[config.mk]
export PLATFORM = ihp-sg13g2
export DESIGN_NAME = alu_dispatch_flat
export DESIGN_NICKNAME = d
export VERILOG_FILES = /design/src/rtl/alu_dispatch_if.sv /design/src/rtl/alu_dispatch.sv /design/src/flat_wrapper.sv
export SDC_FILE = /design/constraint.sdc
export NUM_CORES = 1
export LEC_CHECK = 0
export BUFFER_PORTS_ARGS = -buffer_cell sg13g2_buf_2
export CORE_MARGIN = 22
export CORE_UTILIZATION = 46
export DETAILED_ROUTE_END_ITERATION = 12
export PLACE_DENSITY = 0.75
export SLEW_MARGIN = 20
export SYNTH_ARGS = -nofsm -noshare
export SYNTH_HDL_FRONTEND = slang
export SYNTH_SLANG_ARGS = --single-unit
export TNS_END_PERCENT = 100
[constraint.sdc]
create_clock -name clk -period 1.05 [get_ports clk]
set_input_delay 0.21 -clock clk [delete_from_list [all_inputs] [get_ports clk]]
set_output_delay 0.21 -clock clk [all_outputs]
set_load 0.01 [all_outputs]
[src/rtl/alu_dispatch_if.sv]
// alu_dispatch_if: request and response channels of alu_dispatch (master = decode/writeback side, slave = alu_dispatch); rsp_zero only with ALU_DISPATCH_ZERO_FLAG_EN
interface alu_dispatch_if #(
  parameter int DATA_W = 16,
  parameter int TAG_W = 3
);
  logic req_valid;
  logic req_ready;
  logic [2:0] req_op;
  logic [DATA_W-1:0] req_a;
  logic [DATA_W-1:0] req_b;
  logic [TAG_W-1:0] req_dst;
  logic rsp_valid;
  logic rsp_ready;
  logic [DATA_W-1:0] rsp_result;
  logic [TAG_W-1:0] rsp_dst;
  logic rsp_err;
`ifdef ALU_DISPATCH_ZERO_FLAG_EN
  logic rsp_zero;
`endif
  modport master (
    output req_valid, req_op, req_a, req_b, req_dst, rsp_ready,
    input req_ready, rsp_valid, rsp_result, rsp_dst, rsp_err
`ifdef ALU_DISPATCH_ZERO_FLAG_EN
    , rsp_zero
`endif
  );
  modport slave (
    input req_valid, req_op, req_a, req_b, req_dst, rsp_ready,
    output req_ready, rsp_valid, rsp_result, rsp_dst, rsp_err
`ifdef ALU_DISPATCH_ZERO_FLAG_EN
    , rsp_zero
`endif
  );
endinterface

[src/rtl/alu_dispatch.sv]
// alu_dispatch: FIFO-buffered request initiator for the 16-bit combinational ALU. Ports: clk, rst_n (sync active-low), bus (alu_dispatch_if.slave: req/rsp channels), alu_op/alu_a/alu_b (registered ALU inputs), alu_result (ALU output). Macro ALU_DISPATCH_ZERO_FLAG_EN adds rsp_zero.
module alu_dispatch #(
  parameter int DATA_W = 16,
  parameter int TAG_W = 3,
  parameter int DEPTH = 4
) (
  input  logic clk,
  input  logic rst_n,
  alu_dispatch_if.slave bus,
  output logic [2:0] alu_op,
  output logic [DATA_W-1:0] alu_a,
  output logic [DATA_W-1:0] alu_b,
  input  logic [DATA_W-1:0] alu_result
);
  localparam int AW = $clog2(DEPTH);
  typedef enum logic [1:0] {IDLE, ISSUE, RESP} state_t;
  state_t state_q, state_d;
  logic [2:0] mem_op [DEPTH];
  logic [DATA_W-1:0] mem_a [DEPTH];
  logic [DATA_W-1:0] mem_b [DEPTH];
  logic [TAG_W-1:0] mem_dst [DEPTH];
  logic [AW-1:0] wr_ptr, rd_ptr;
  logic [AW:0] count;
  logic push, pop, pop_legal;
  // ready comes from the registered count only, so a same-cycle pop never frees a slot early
  assign bus.req_ready = rst_n && (count < (AW+1)'(DEPTH));
  assign push = bus.req_valid && bus.req_ready;
  assign bus.rsp_valid = state_q == RESP;
  assign pop_legal = pop && mem_op[rd_ptr] != 3'b111;
  always_comb begin
    state_d = state_q;
    pop = 1'b0;
    if (state_q == ISSUE) state_d = RESP;
    else if (state_q == IDLE || bus.rsp_ready) begin
      pop = count != '0;
      state_d = !pop ? IDLE : (mem_op[rd_ptr] == 3'b111 ? RESP : ISSUE);
    end
  end
  always_ff @(posedge clk) begin
    if (!rst_n) begin
      state_q <= IDLE;
      wr_ptr <= '0;
      rd_ptr <= '0;
      count <= '0;
    end else begin
      state_q <= state_d;
      wr_ptr <= wr_ptr + AW'(push);
      rd_ptr <= rd_ptr + AW'(pop);
      count <= count + (AW+1)'(push) - (AW+1)'(pop);
    end
  end
  always_ff @(posedge clk) begin
    if (push) begin
      mem_op[wr_ptr] <= bus.req_op;
      mem_a[wr_ptr] <= bus.req_a;
      mem_b[wr_ptr] <= bus.req_b;
      mem_dst[wr_ptr] <= bus.req_dst;
    end
  end
  // an illegal pop completes immediately with result 0 and err set, leaving the ALU inputs untouched
  always_ff @(posedge clk) begin
    if (!rst_n) begin
      alu_op <= '0;
      alu_a <= '0;
      alu_b <= '0;
      bus.rsp_result <= '0;
      bus.rsp_dst <= '0;
      bus.rsp_err <= 1'b0;
`ifdef ALU_DISPATCH_ZERO_FLAG_EN
      bus.rsp_zero <= 1'b0;
`endif
    end else begin
      if (pop_legal) begin
        alu_op <= mem_op[rd_ptr];
        alu_a <= mem_a[rd_ptr];
        alu_b <= mem_b[rd_ptr];
      end
      if (pop) begin
        bus.rsp_dst <= mem_dst[rd_ptr];
        bus.rsp_result <= '0;
        bus.rsp_err <= !pop_legal;
`ifdef ALU_DISPATCH_ZERO_FLAG_EN
        bus.rsp_zero <= 1'b0;
`endif
      end
      if (state_q == ISSUE) begin
        bus.rsp_result <= alu_result;
        bus.rsp_err <= 1'b0;
`ifdef ALU_DISPATCH_ZERO_FLAG_EN
        bus.rsp_zero <= alu_result == '0;
`endif
      end
    end
  end
endmodule

[src/flat_wrapper.sv]
// flat-port wrapper written by rule: the top's interface ports become plain ports
module alu_dispatch_flat 
#(
  parameter int DATA_W = 16,
  parameter int TAG_W = 3,
  parameter int DEPTH = 4
)
  (clk, rst_n, alu_op, alu_a, alu_b, alu_result, bus_req_valid, bus_req_op, bus_req_a, bus_req_b, bus_req_dst, bus_rsp_ready, bus_req_ready, bus_rsp_valid, bus_rsp_result, bus_rsp_dst, bus_rsp_err);
  alu_dispatch_if #(.DATA_W(DATA_W), .TAG_W(TAG_W)) bus_i ();
  input  logic clk;
  input  logic rst_n;
  output logic [2:0] alu_op;
  output logic [DATA_W-1:0] alu_a;
  output logic [DATA_W-1:0] alu_b;
  input  logic [DATA_W-1:0] alu_result;
  input wire logic [$bits(bus_i.req_valid)-1:0] bus_req_valid;
  input wire logic [$bits(bus_i.req_op)-1:0] bus_req_op;
  input wire logic [$bits(bus_i.req_a)-1:0] bus_req_a;
  input wire logic [$bits(bus_i.req_b)-1:0] bus_req_b;
  input wire logic [$bits(bus_i.req_dst)-1:0] bus_req_dst;
  input wire logic [$bits(bus_i.rsp_ready)-1:0] bus_rsp_ready;
  output wire logic [$bits(bus_i.req_ready)-1:0] bus_req_ready;
  output wire logic [$bits(bus_i.rsp_valid)-1:0] bus_rsp_valid;
  output wire logic [$bits(bus_i.rsp_result)-1:0] bus_rsp_result;
  output wire logic [$bits(bus_i.rsp_dst)-1:0] bus_rsp_dst;
  output wire logic [$bits(bus_i.rsp_err)-1:0] bus_rsp_err;
  assign bus_i.req_valid = bus_req_valid;
  assign bus_i.req_op = bus_req_op;
  assign bus_i.req_a = bus_req_a;
  assign bus_i.req_b = bus_req_b;
  assign bus_i.req_dst = bus_req_dst;
  assign bus_i.rsp_ready = bus_rsp_ready;
  assign bus_req_ready = bus_i.req_ready;
  assign bus_rsp_valid = bus_i.rsp_valid;
  assign bus_rsp_result = bus_i.rsp_result;
  assign bus_rsp_dst = bus_i.rsp_dst;
  assign bus_rsp_err = bus_i.rsp_err;
  alu_dispatch #(.DATA_W(DATA_W), .TAG_W(TAG_W), .DEPTH(DEPTH)) u_core (.clk(clk), .rst_n(rst_n), .bus(bus_i), .alu_op(alu_op), .alu_a(alu_a), .alu_b(alu_b), .alu_result(alu_result));
endmodule
==> impl_metrics.toml, run 1 <==
[yosys]
netlist_top_cells_area = "dfrbpq_1, mux2_1, mux4_1, buf_8, a21oi_2"
ys_seq_area_share_pct = 59.0
syn-instance-count = 667
ys_ff_latch = 216
syn_area_um2 = 17900
synth_ff_type = "dfrbpq_1"
syn_area_per_cell_um2 = 26.9
netlist_top_cells_count = "dfrbpq_1, mux2_1, mux4_1, nand3_1"
yosysUniqueCellTypes = 35
synth_largest_area_cell = "dfrbpq_1"
yosys_warnings = 1
synth_top_area_share_pct = 59.0
yosys.cell_count.top_type = "dfrbpq_1"

[global_route]
grt_most_used_layer = "Metal2"
gr-total-overflow = 0
grtUsagemetal2_pct = 17.2
antenna_found_initial = 0
use_metal4_pct = 0
grt_first_pass_wirelength_um = 46900
first_global_vias = 6637
grt_usage_pct = 6.89
grt_max_degree = 9
use_metal3_pct = 11.1

[pwr]
p_switching_mw = 4.24
vdd_drop_max_mv = 13.9
cellPowerDensity_nw_per_um2 = 1040
p_seq_share_pct = 59.3
p_sw_share_pct = 17.4
clockPowerShare_pct = 26.6
internal_power_mw = 20.2
p_leak_nw = 1160
p_comb_share_pct = 14.1

[final_layout]
fillCellCount = 1808
antenna_cells = 0
multi_input_area_um2 = 6330
final_core_util_pct = 60.8
nNetsFinal = 1175
final_layout_size_suffix_gt1_share_pct = 28.4
syn2layout_area_growth_pct = 31.5
regArea_um2 = 10600

[die]
n_tap_cell = 0
dieWidth_um = 241
core.rowCount = 52
io_pins = 115
dieArea_um2 = 58300
die_y_um = 241
initial_utilization_pct = 46.2
core_um2 = 38800

[placement]
dpl.hpwl_um = 23300
dpl_worst_slack_ns = -0.193
place.gp.congestion = 0.519
port_buffers = 114

[clocking]
insertion_delay_ns = 0.30
root_buffer = "buf_8"
clkSinkCount = 216
clkTransAtPathRegs_ns = 0.03
cts_buffers = 32
clock_path_buffers = 3
cts-htree-levels = 2
cts_tree = "done"

[routing]
metal4WireLength_um = 199
dr.pass1.iters = 4
dr.first_iter.drc_count = 246
routed_wirelength_um = 31200
final_antenna_net_count = 0
wl_metal2_um = 17600
drc = 0
wl_metal3_um = 13400
post_drt_wl_per_cell_um = 28.0
detail_route.vias_per_cell = 5.37
vias = 5997

[critical_path]
endpoint_kind = "register"
arrival_ns = 1.34
critPathMaxFanout = 5
worstPathRequired_ns = 1.23
startpoint_type = "register"
critPathKind = "register to register"
r2r_slack_ns = -0.12

[sta]
drv_slew = 0
period_share_pct = 111
worst_slack_ns = -0.116
finalHoldViolCount = 0
grt_setup_unrepaired = "true"
holdWs_ns = 0.113
timing.final.crit_period_ns = 1.17
tns_ns = -3.37
setup_viol = 58
max_freq_mhz = 857
drv_fanout = 0
fin_skew_ns = 0.00637
tightest_slew_ns = 0.201
slew_headroom_pct = 92.0

[run_status]
outcome = "finished, violations left"
violations = "setup timing"

[min_path]
min_path_type = "input port to register"

[flow_run]
max_cap_viol_count = 0
==> worst paths after layout <==
kind                              end  cells after the start        startpoint
max                   u_core.alu_a[6]                      7  u_core.rd_ptr[0]
min reg2reg          u_core.alu_b[14]                      2  u_core.alu_b[14]
max reg2reg           u_core.alu_a[6]                      7  u_core.rd_ptr[0]
min          u_core.bus.rsp_result[8]                      3     alu_result[8]
==> routing by layer <==
metal	part of all wire, %	up-vias
Metal1	-	3317
Metal3	43	40
Metal4	0.64	0
Metal2	56	2640
Metal5	0	-
==> logic make-up after synthesis <==
logic type,share of synthesized area (%)
AND/OR/NAND/NOR,6.42
buffers and inverters,6.06
AO/OA/AOI/OAI,4.53
flip-flops,59.0
XOR/XNOR,0.324
other,0.0405
multiplexers,23.6
==> per-stage QoR <==
stage	instance area, um2	instances	power [mW]
floorplan	19700	882	16.7
global placement	21100	1054	17.6
detailed placement	21100	1054	17.7
CTS	22900	1094	24.4
global route	23600	1116	25.2
finish	23600	1116	24.4
==> what timing repair did <==
action	4_1_cts	5_1_grt
pin swaps	14	15
setup endpoints to repair	105	204
hold buffers	0	0
setup buffers	7	22
resized for setup	34	46
==> worst max-delay path: stages, from the launching register on <==
cell      delay, ns
dfrbpq_2       0.19
buf_8          0.08
mux4_1         0.23
nand3_1        0.09
buf_4          0.14
buf_8          0.08
nand3_1        0.13
a21oi_2        0.10
==> area by class of cell <==
cell class	instances	share of cell area, %
inverters	11	0.277
tie cells	216	6.65
multi-input cells	386	26.8
flip-flops and latches	216	44.9
repair buffers	254	15.4
clock buffers	33	5.89
==> flip-flops by register name, summed over array words and instances, names as in the netlist <==
| name | cells |
|---|---|
| u_core.bus.rsp_err | 1 |
| u_core.state_q | 2 |
| u_core.bus.rsp_result | 16 |
| u_core.mem_op | 12 |
| u_core.count | 3 |
| u_core.alu_b | 16 |
| u_core.mem_b | 64 |
| u_core.mem_a | 64 |
| u_core.rd_ptr | 2 |
| u_core.alu_op | 3 |
| u_core.wr_ptr | 2 |
| u_core.bus.rsp_dst | 3 |
| u_core.mem_dst | 12 |
| u_core.alu_a | 16 |
==> power by group through the flow <==
| stage | Combinational [mW] | Sequential [mW] | Clock, mW |
|---|---|---|---|
| global route | 3.72 | 14.6 | 6.85 |
| CTS | 3.32 | 14.5 | 6.55 |
| detailed placement | 3.17 | 14.6 | 0 |
| floorplan | 2.37 | 14.3 | 0 |
| finish | 3.44 | 14.5 | 6.49 |
| global placement | 3.10 | 14.5 | 0 |
==> cells in the final DEF, fill, tap and decap left out, types with 2 or more instances in the layout <==
cell / count
a21oi_1: 5
a21oi_2: 36
a22oi_1: 19
and3_2: 2
buf_1: 56
buf_16: 52
buf_2: 130
buf_4: 9
buf_8: 40
dfrbpq_1: 212
dfrbpq_2: 4
inv_1: 10
mux2_1: 153
mux4_1: 38
nand2_1: 8
nand2_2: 34
nand3_1: 34
nor2_1: 24
nor2b_1: 4
nor2b_2: 2
nor3_1: 2
nor3_2: 5
o21ai_1: 6
tiehi: 216
xnor2_1: 3
Note: power is estimated with default switching activity, not from simulation.
==> run 2: changes to the inputs <==
--- a/config.mk
+++ b/config.mk
@@ -6,10 +6,11 @@
 export NUM_CORES = 1
 export LEC_CHECK = 0
 export BUFFER_PORTS_ARGS = -buffer_cell sg13g2_buf_2
+export CAP_MARGIN = 30
 export CORE_MARGIN = 22
 export CORE_UTILIZATION = 46
 export DETAILED_ROUTE_END_ITERATION = 12
-export PLACE_DENSITY = 0.75
+export PLACE_DENSITY = 0.72
 export SLEW_MARGIN = 20
 export SYNTH_ARGS = -nofsm -noshare
 export SYNTH_HDL_FRONTEND = slang
==> constraint.sdc (replaced) <==
create_clock -name clk -period 1.32 [get_ports clk]
set_input_delay 0.264 -clock clk [delete_from_list [all_inputs] [get_ports clk]]
set_output_delay 0.264 -clock clk [all_outputs]
set_load 0.01 [all_outputs]
==> impl_metrics.toml, run 2 (same netlist as run 1, synthesis figures left out) <==
[run_status]
outcome = "finished, final reports clean"

[routing]
dr.first_iter.drc_count = 231
wl_metal3_um = 13700
final_antenna_net_count = 0
metal4WireLength_um = 84
post_drt_wl_per_cell_um = 28.5
wl_metal2_um = 16300
detail_route.vias_per_cell = 5.46
drc = 0
vias = 5769
routed_wirelength_um = 30100
dr.pass1.iters = 4

[critical_path]
cp_num_buf_inv = 3
critPathKind = "register to register"
critPathMostFrequentCell = "nand3_1"
critPathMaxFanout = 8
worstPathRequired_ns = 1.49
timing.rr.start = "u_core.rd_ptr[0]"
arrival_ns = 1.45
path_cells = "mux4_1 -> nand3_1 -> buf_2 -> buf_8 -> buf_4 -> nand3_1 -> a21oi_2"
slowest_stage = "mux4_1"
crit_start = "u_core.rd_ptr[0]"
startpoint_type = "register"
endpoint_kind = "register"
r2r_slack_ns = 0.05
crit_family = "buffers and inverters"
cpPeakStageDelay_ns = 0.28

[sta]
fin_skew_ns = 0.00546
worst_slack_ns = 0.0467
max_freq_mhz = 785
setup_viol = 0
slew_headroom_pct = 87.2
grt_setup_unrepaired = "false"
tightest_slew_ns = 0.321
timing.final.crit_period_ns = 1.27
drv_fanout = 0
drv_slew = 0
finalHoldViolCount = 0
period_share_pct = 96.5

[flow_run]
max_cap_viol_count = 0

[final_layout]
multi_input_area_um2 = 6250
final_layout_size_suffix_gt1_share_pct = 24.2
design_area_um2 = 21900
regArea_um2 = 10600
final_core_util_pct = 56.5
final_common_cell = "tiehi"
syn2layout_area_growth_pct = 22.3
fillCellCount = 1982
biggestRegsByFlops = "u_core.mem_a (64), u_core.mem_b (64)"
mostFrequentLayoutCells = "tiehi, dfrbpq_1, mux2_1, buf_2"
nNetsFinal = 1116
antenna_cells = 0
instances_no_fill = 1057

[placement]
dpl.hpwl_um = 23200
dpl_worst_slack_ns = -0.0172
place.gp.congestion = 0.525
placed_area_um2 = 20500
place_inst = 1024
port_buffers = 114

[pwr]
internal_power_mw = 15.8
vdd_drop_max_mv = 21.8
p_leak_nw = 1210
p_seq_share_pct = 60.5
cellPowerDensity_nw_per_um2 = 869
p_comb_share_pct = 12.6
p_sw_share_pct = 17.2
clockPowerShare_pct = 27.0
p_switching_mw = 3.27
finalPower_mw = 19.0

[die]
dieWidth_um = 241
n_tap_cell = 0
core_um2 = 38800
io_pins = 115
die_y_um = 241
initial_utilization_pct = 46.2
core.rowCount = 52
dieArea_um2 = 58300

[clocking]
clkTransAtPathRegs_ns = 0.03
clkSinkCount = 216
insertion_delay_ns = 0.30
hold_buffers = 0
cts_buffers = 32
cts_tree = "done"
root_buffer = "buf_8"
cts-htree-levels = 2
clock_path_buffers = 3

[min_path]
hp-start = "alu_result[7]"
min_path_type = "input port to register"

[global_route]
gr-total-overflow = 0
grt_first_pass_wirelength_um = 46100
grt_usage_pct = 6.84
first_global_vias = 6484
grt_max_degree = 9
antenna_found_initial = 0
run 2: power by group through the flow:
stage | sequential [mW] | clock, mW | combinational (mW)
floorplan | 11.4 | 0 | 1.86
global placement | 11.6 | 0 | 2.34
detailed placement | 11.6 | 0 | 2.39
CTS | 11.5 | 5.21 | 2.41
global route | 11.6 | 5.40 | 2.62
finish | 11.5 | 5.14 | 2.39
run 2: layer usage:
metal   up-vias  GRT usage (%)  part of all wire, %
Metal1     3196              -                    -
Metal2     2549           16.8                   54
Metal3       24           11.2                   46
Metal4        0              0                 0.28
Metal5        -              0                    0
run 2: per-stage QoR:
stage / TNS [ns] / hold WS [ns]
floorplan: 0 / 0.290
global placement: 0 / 0.279
detailed placement: -0.0512 / 0.282
CTS: 0 / 0.143
global route: 0 / 0.147
finish: 0 / 0.166
run 2: area by class of cell:
type | instances | area share, %
clock buffer | 33 | 6.33
inverter | 11 | 0.282
multi-input combinational | 386 | 28.5
sequential | 216 | 48.3
tie | 216 | 7.15
timing repair buffer | 195 | 9.43
run 2: worst reg2reg max path, stage delays in order (launching register included):
cell and delay [ns]:
dfrbpq_2 0.24, mux4_1 0.28, nand3_1 0.09, buf_2 0.13
buf_8 0.10, buf_4 0.12, nand3_1 0.11, a21oi_2 0.08
run 2: path summary, 6_finish.rpt:
check,to,depth (start not counted)
setup / recovery,u_core.alu_b[15],7
hold / removal,u_core.bus.rsp_result[7],3
setup reg to reg,u_core.alu_b[15],7
hold reg to reg,u_core.alu_op[1],2
run 2: timing repair:
action,in CTS,in global routing
setup buffers,0,0
gates resized for setup,1,1
endpoints found under the setup margin,2,9
pin swaps,0,1
==> run 3: changes to the inputs <==
--- a/config.mk
+++ b/config.mk
@@ -7,10 +7,13 @@
 export LEC_CHECK = 0
 export BUFFER_PORTS_ARGS = -buffer_cell sg13g2_buf_2
 export CAP_MARGIN = 30
+export CORE_ASPECT_RATIO = 1.2
 export CORE_MARGIN = 22
 export CORE_UTILIZATION = 46
 export DETAILED_ROUTE_END_ITERATION = 12
+export MAX_ROUTING_LAYER = Metal4
 export PLACE_DENSITY = 0.72
+export RECOVER_POWER = 50
 export SLEW_MARGIN = 20
 export SYNTH_ARGS = -nofsm -noshare
 export SYNTH_HDL_FRONTEND = slang
==> impl_metrics.toml, run 3 (same netlist as run 1, synthesis figures left out) <==
[run_status]
outcome = "finished, final reports clean"

[final_layout]
final_layout_size_suffix_gt1_share_pct = 19.2
instances_no_fill = 1054
syn2layout_area_growth_pct = 22.5
mostFrequentLayoutCells = "tiehi, dfrbpq_1, mux2_1, buf_1, buf_2"
antenna_cells = 0
biggestRegsByFlops = "u_core.mem_a (64), u_core.mem_b (64)"
final_common_cell = "tiehi"
nNetsFinal = 1113

[die]
io_pins = 115
dieArea_um2 = 58300
core_um2 = 38800
n_tap_cell = 0
initial_utilization_pct = 46.2
core.rowCount = 57
dieWidth_um = 224
die_y_um = 260

[critical_path]
cpPeakStageDelay_ns = 0.26
slowest_stage = "dfrbpq_1"
startpoint_type = "register"
path_cells = "buf_2 -> buf_1 -> mux4_1 -> nand3_1 -> a21oi_2"
worstPathRequired_ns = 1.49
crit_family = "buffers and inverters"
arrival_ns = 1.40
critPathKind = "register to register"
critPathMaxFanout = 8
cp_num_buf_inv = 2
endpoint_kind = "register"

[global_route]
grt_max_degree = 9
first_global_vias = 6376
gr-total-overflow = 0
grt_first_pass_wirelength_um = 46200
antenna_found_initial = 0
grt_usage_pct = 9.48

[routing]
vias = 5774
dr.first_iter.drc_count = 224
post_drt_wl_per_cell_um = 28.5
detail_route.vias_per_cell = 5.48
final_antenna_net_count = 0
dr.pass1.iters = 4
routed_wirelength_um = 30100
drc = 0

[sta]
tns_ns = 0
timing.final.crit_period_ns = 1.23
fin_skew_ns = 0.00862
drv_fanout = 0
slew_headroom_pct = 87.9
finalHoldViolCount = 0
setup_viol = 0
period_share_pct = 93.5
tightest_slew_ns = 0.303
max_freq_mhz = 810
drv_slew = 0

[clocking]
insertion_delay_ns = 0.30
root_buffer = "buf_8"
hold_buffers = 0
cts_buffers = 32
clkTransAtPathRegs_ns = 0.03
clock_path_buffers = 3
clkSinkCount = 216
cts_tree = "done"
cts-htree-levels = 2

[placement]
place.gp.congestion = 0.675
place_inst = 1019
port_buffers = 114
dpl.hpwl_um = 22800

[flow_run]
max_cap_viol_count = 0

[min_path]
min_path_type = "input port to register"

[pwr]
cellPowerDensity_nw_per_um2 = 868
p_leak_nw = 1220
vdd_drop_max_mv = 12.7
finalPower_mw = 19.1
==> run 3: cell types whose count changed in the layout (fill, tap and decap cells not counted), moves of 2 or more <==
cell | previous run | this run
buf_2 | 128 | 70
buf_1 | 38 | 84
buf_4 | 6 | 11
buf_16 | 28 | 32
and3_1 | 1 | 3
and3_2 | 2 | 0
==> run 3: worst paths after layout <==
path | from | endpoint | slack [ns] | depth (start not counted)
max | u_core.rd_ptr[1] | u_core.alu_b[7] | 0.09 | 5
min | alu_result[7] | u_core.bus.rsp_result[7] | 0.17 | 3
max reg2reg | u_core.rd_ptr[1] | u_core.alu_b[7] | 0.09 | 5
min reg2reg | u_core.alu_op[0] | u_core.alu_op[0] | 0.29 | 2
==> run 3: power breakdown <==
part	switching, mW	internal [mW]	total [mW]
registers	0.561	10.9	11.5
logic	0.905	1.49	2.40
clock network	1.80	3.34	5.15
total	3.27	15.8	19.1
==> run 3: cell type report <==
class / count / area, um2
Inverter: 11 / 61.7
Sequential cell: 216 / 10600
Tie cell: 216 / 1570
Multi-Input combinational cell: 386 / 6230
Timing Repair Buffer: 192 / 2130
Clock buffer: 33 / 1390
Fill cell: 1932 / 16800
==> run 3: worst reg2reg max path, stage delays in order (launching register included) <==
cell and delay (ns):
dfrbpq_1 0.26, buf_2 0.20, buf_1 0.26, mux4_1 0.16, nand3_1 0.15, a21oi_2 0.08
==> run 3: metrics by stage <==
stage / area (um2) / hold WS (ns) / setup WS, ns / util [%]
global placement: 20700 / 0.277 / -0.0247 / 53.3
detailed placement: 20700 / 0.279 / -0.0488 / 53.3
floorplan: 19500 / 0.290 / 0.110 / -
finish: 22000 / 0.170 / 0.0860 / 56.6
global route: 22000 / 0.149 / -0.00263 / 56.6
CTS: 22100 / 0.146 / 0.0395 / 56.9
==> run 3: what timing repair did <==
item                                    in CTS  in global routing
gates resized for setup                      1                  6
endpoints found under the setup margin       8                 34
pin swaps                                    0                  1
setup buffers                                0                  2
==> run 3: metal layers <==
| metal | GRT usage [%] | vias to the layer above | routed length (um) | share of wire, % |
|---|---|---|---|---|
| Metal1 | - | 3180 | - | - |
| Metal2 | 17.3 | 2546 | 16500 | 55 |
| Metal3 | 10.8 | 48 | 13200 | 44 |
| Metal4 | 0 | 0 | 362 | 1.2 |
| Metal5 | - | - | 0 | 0 |
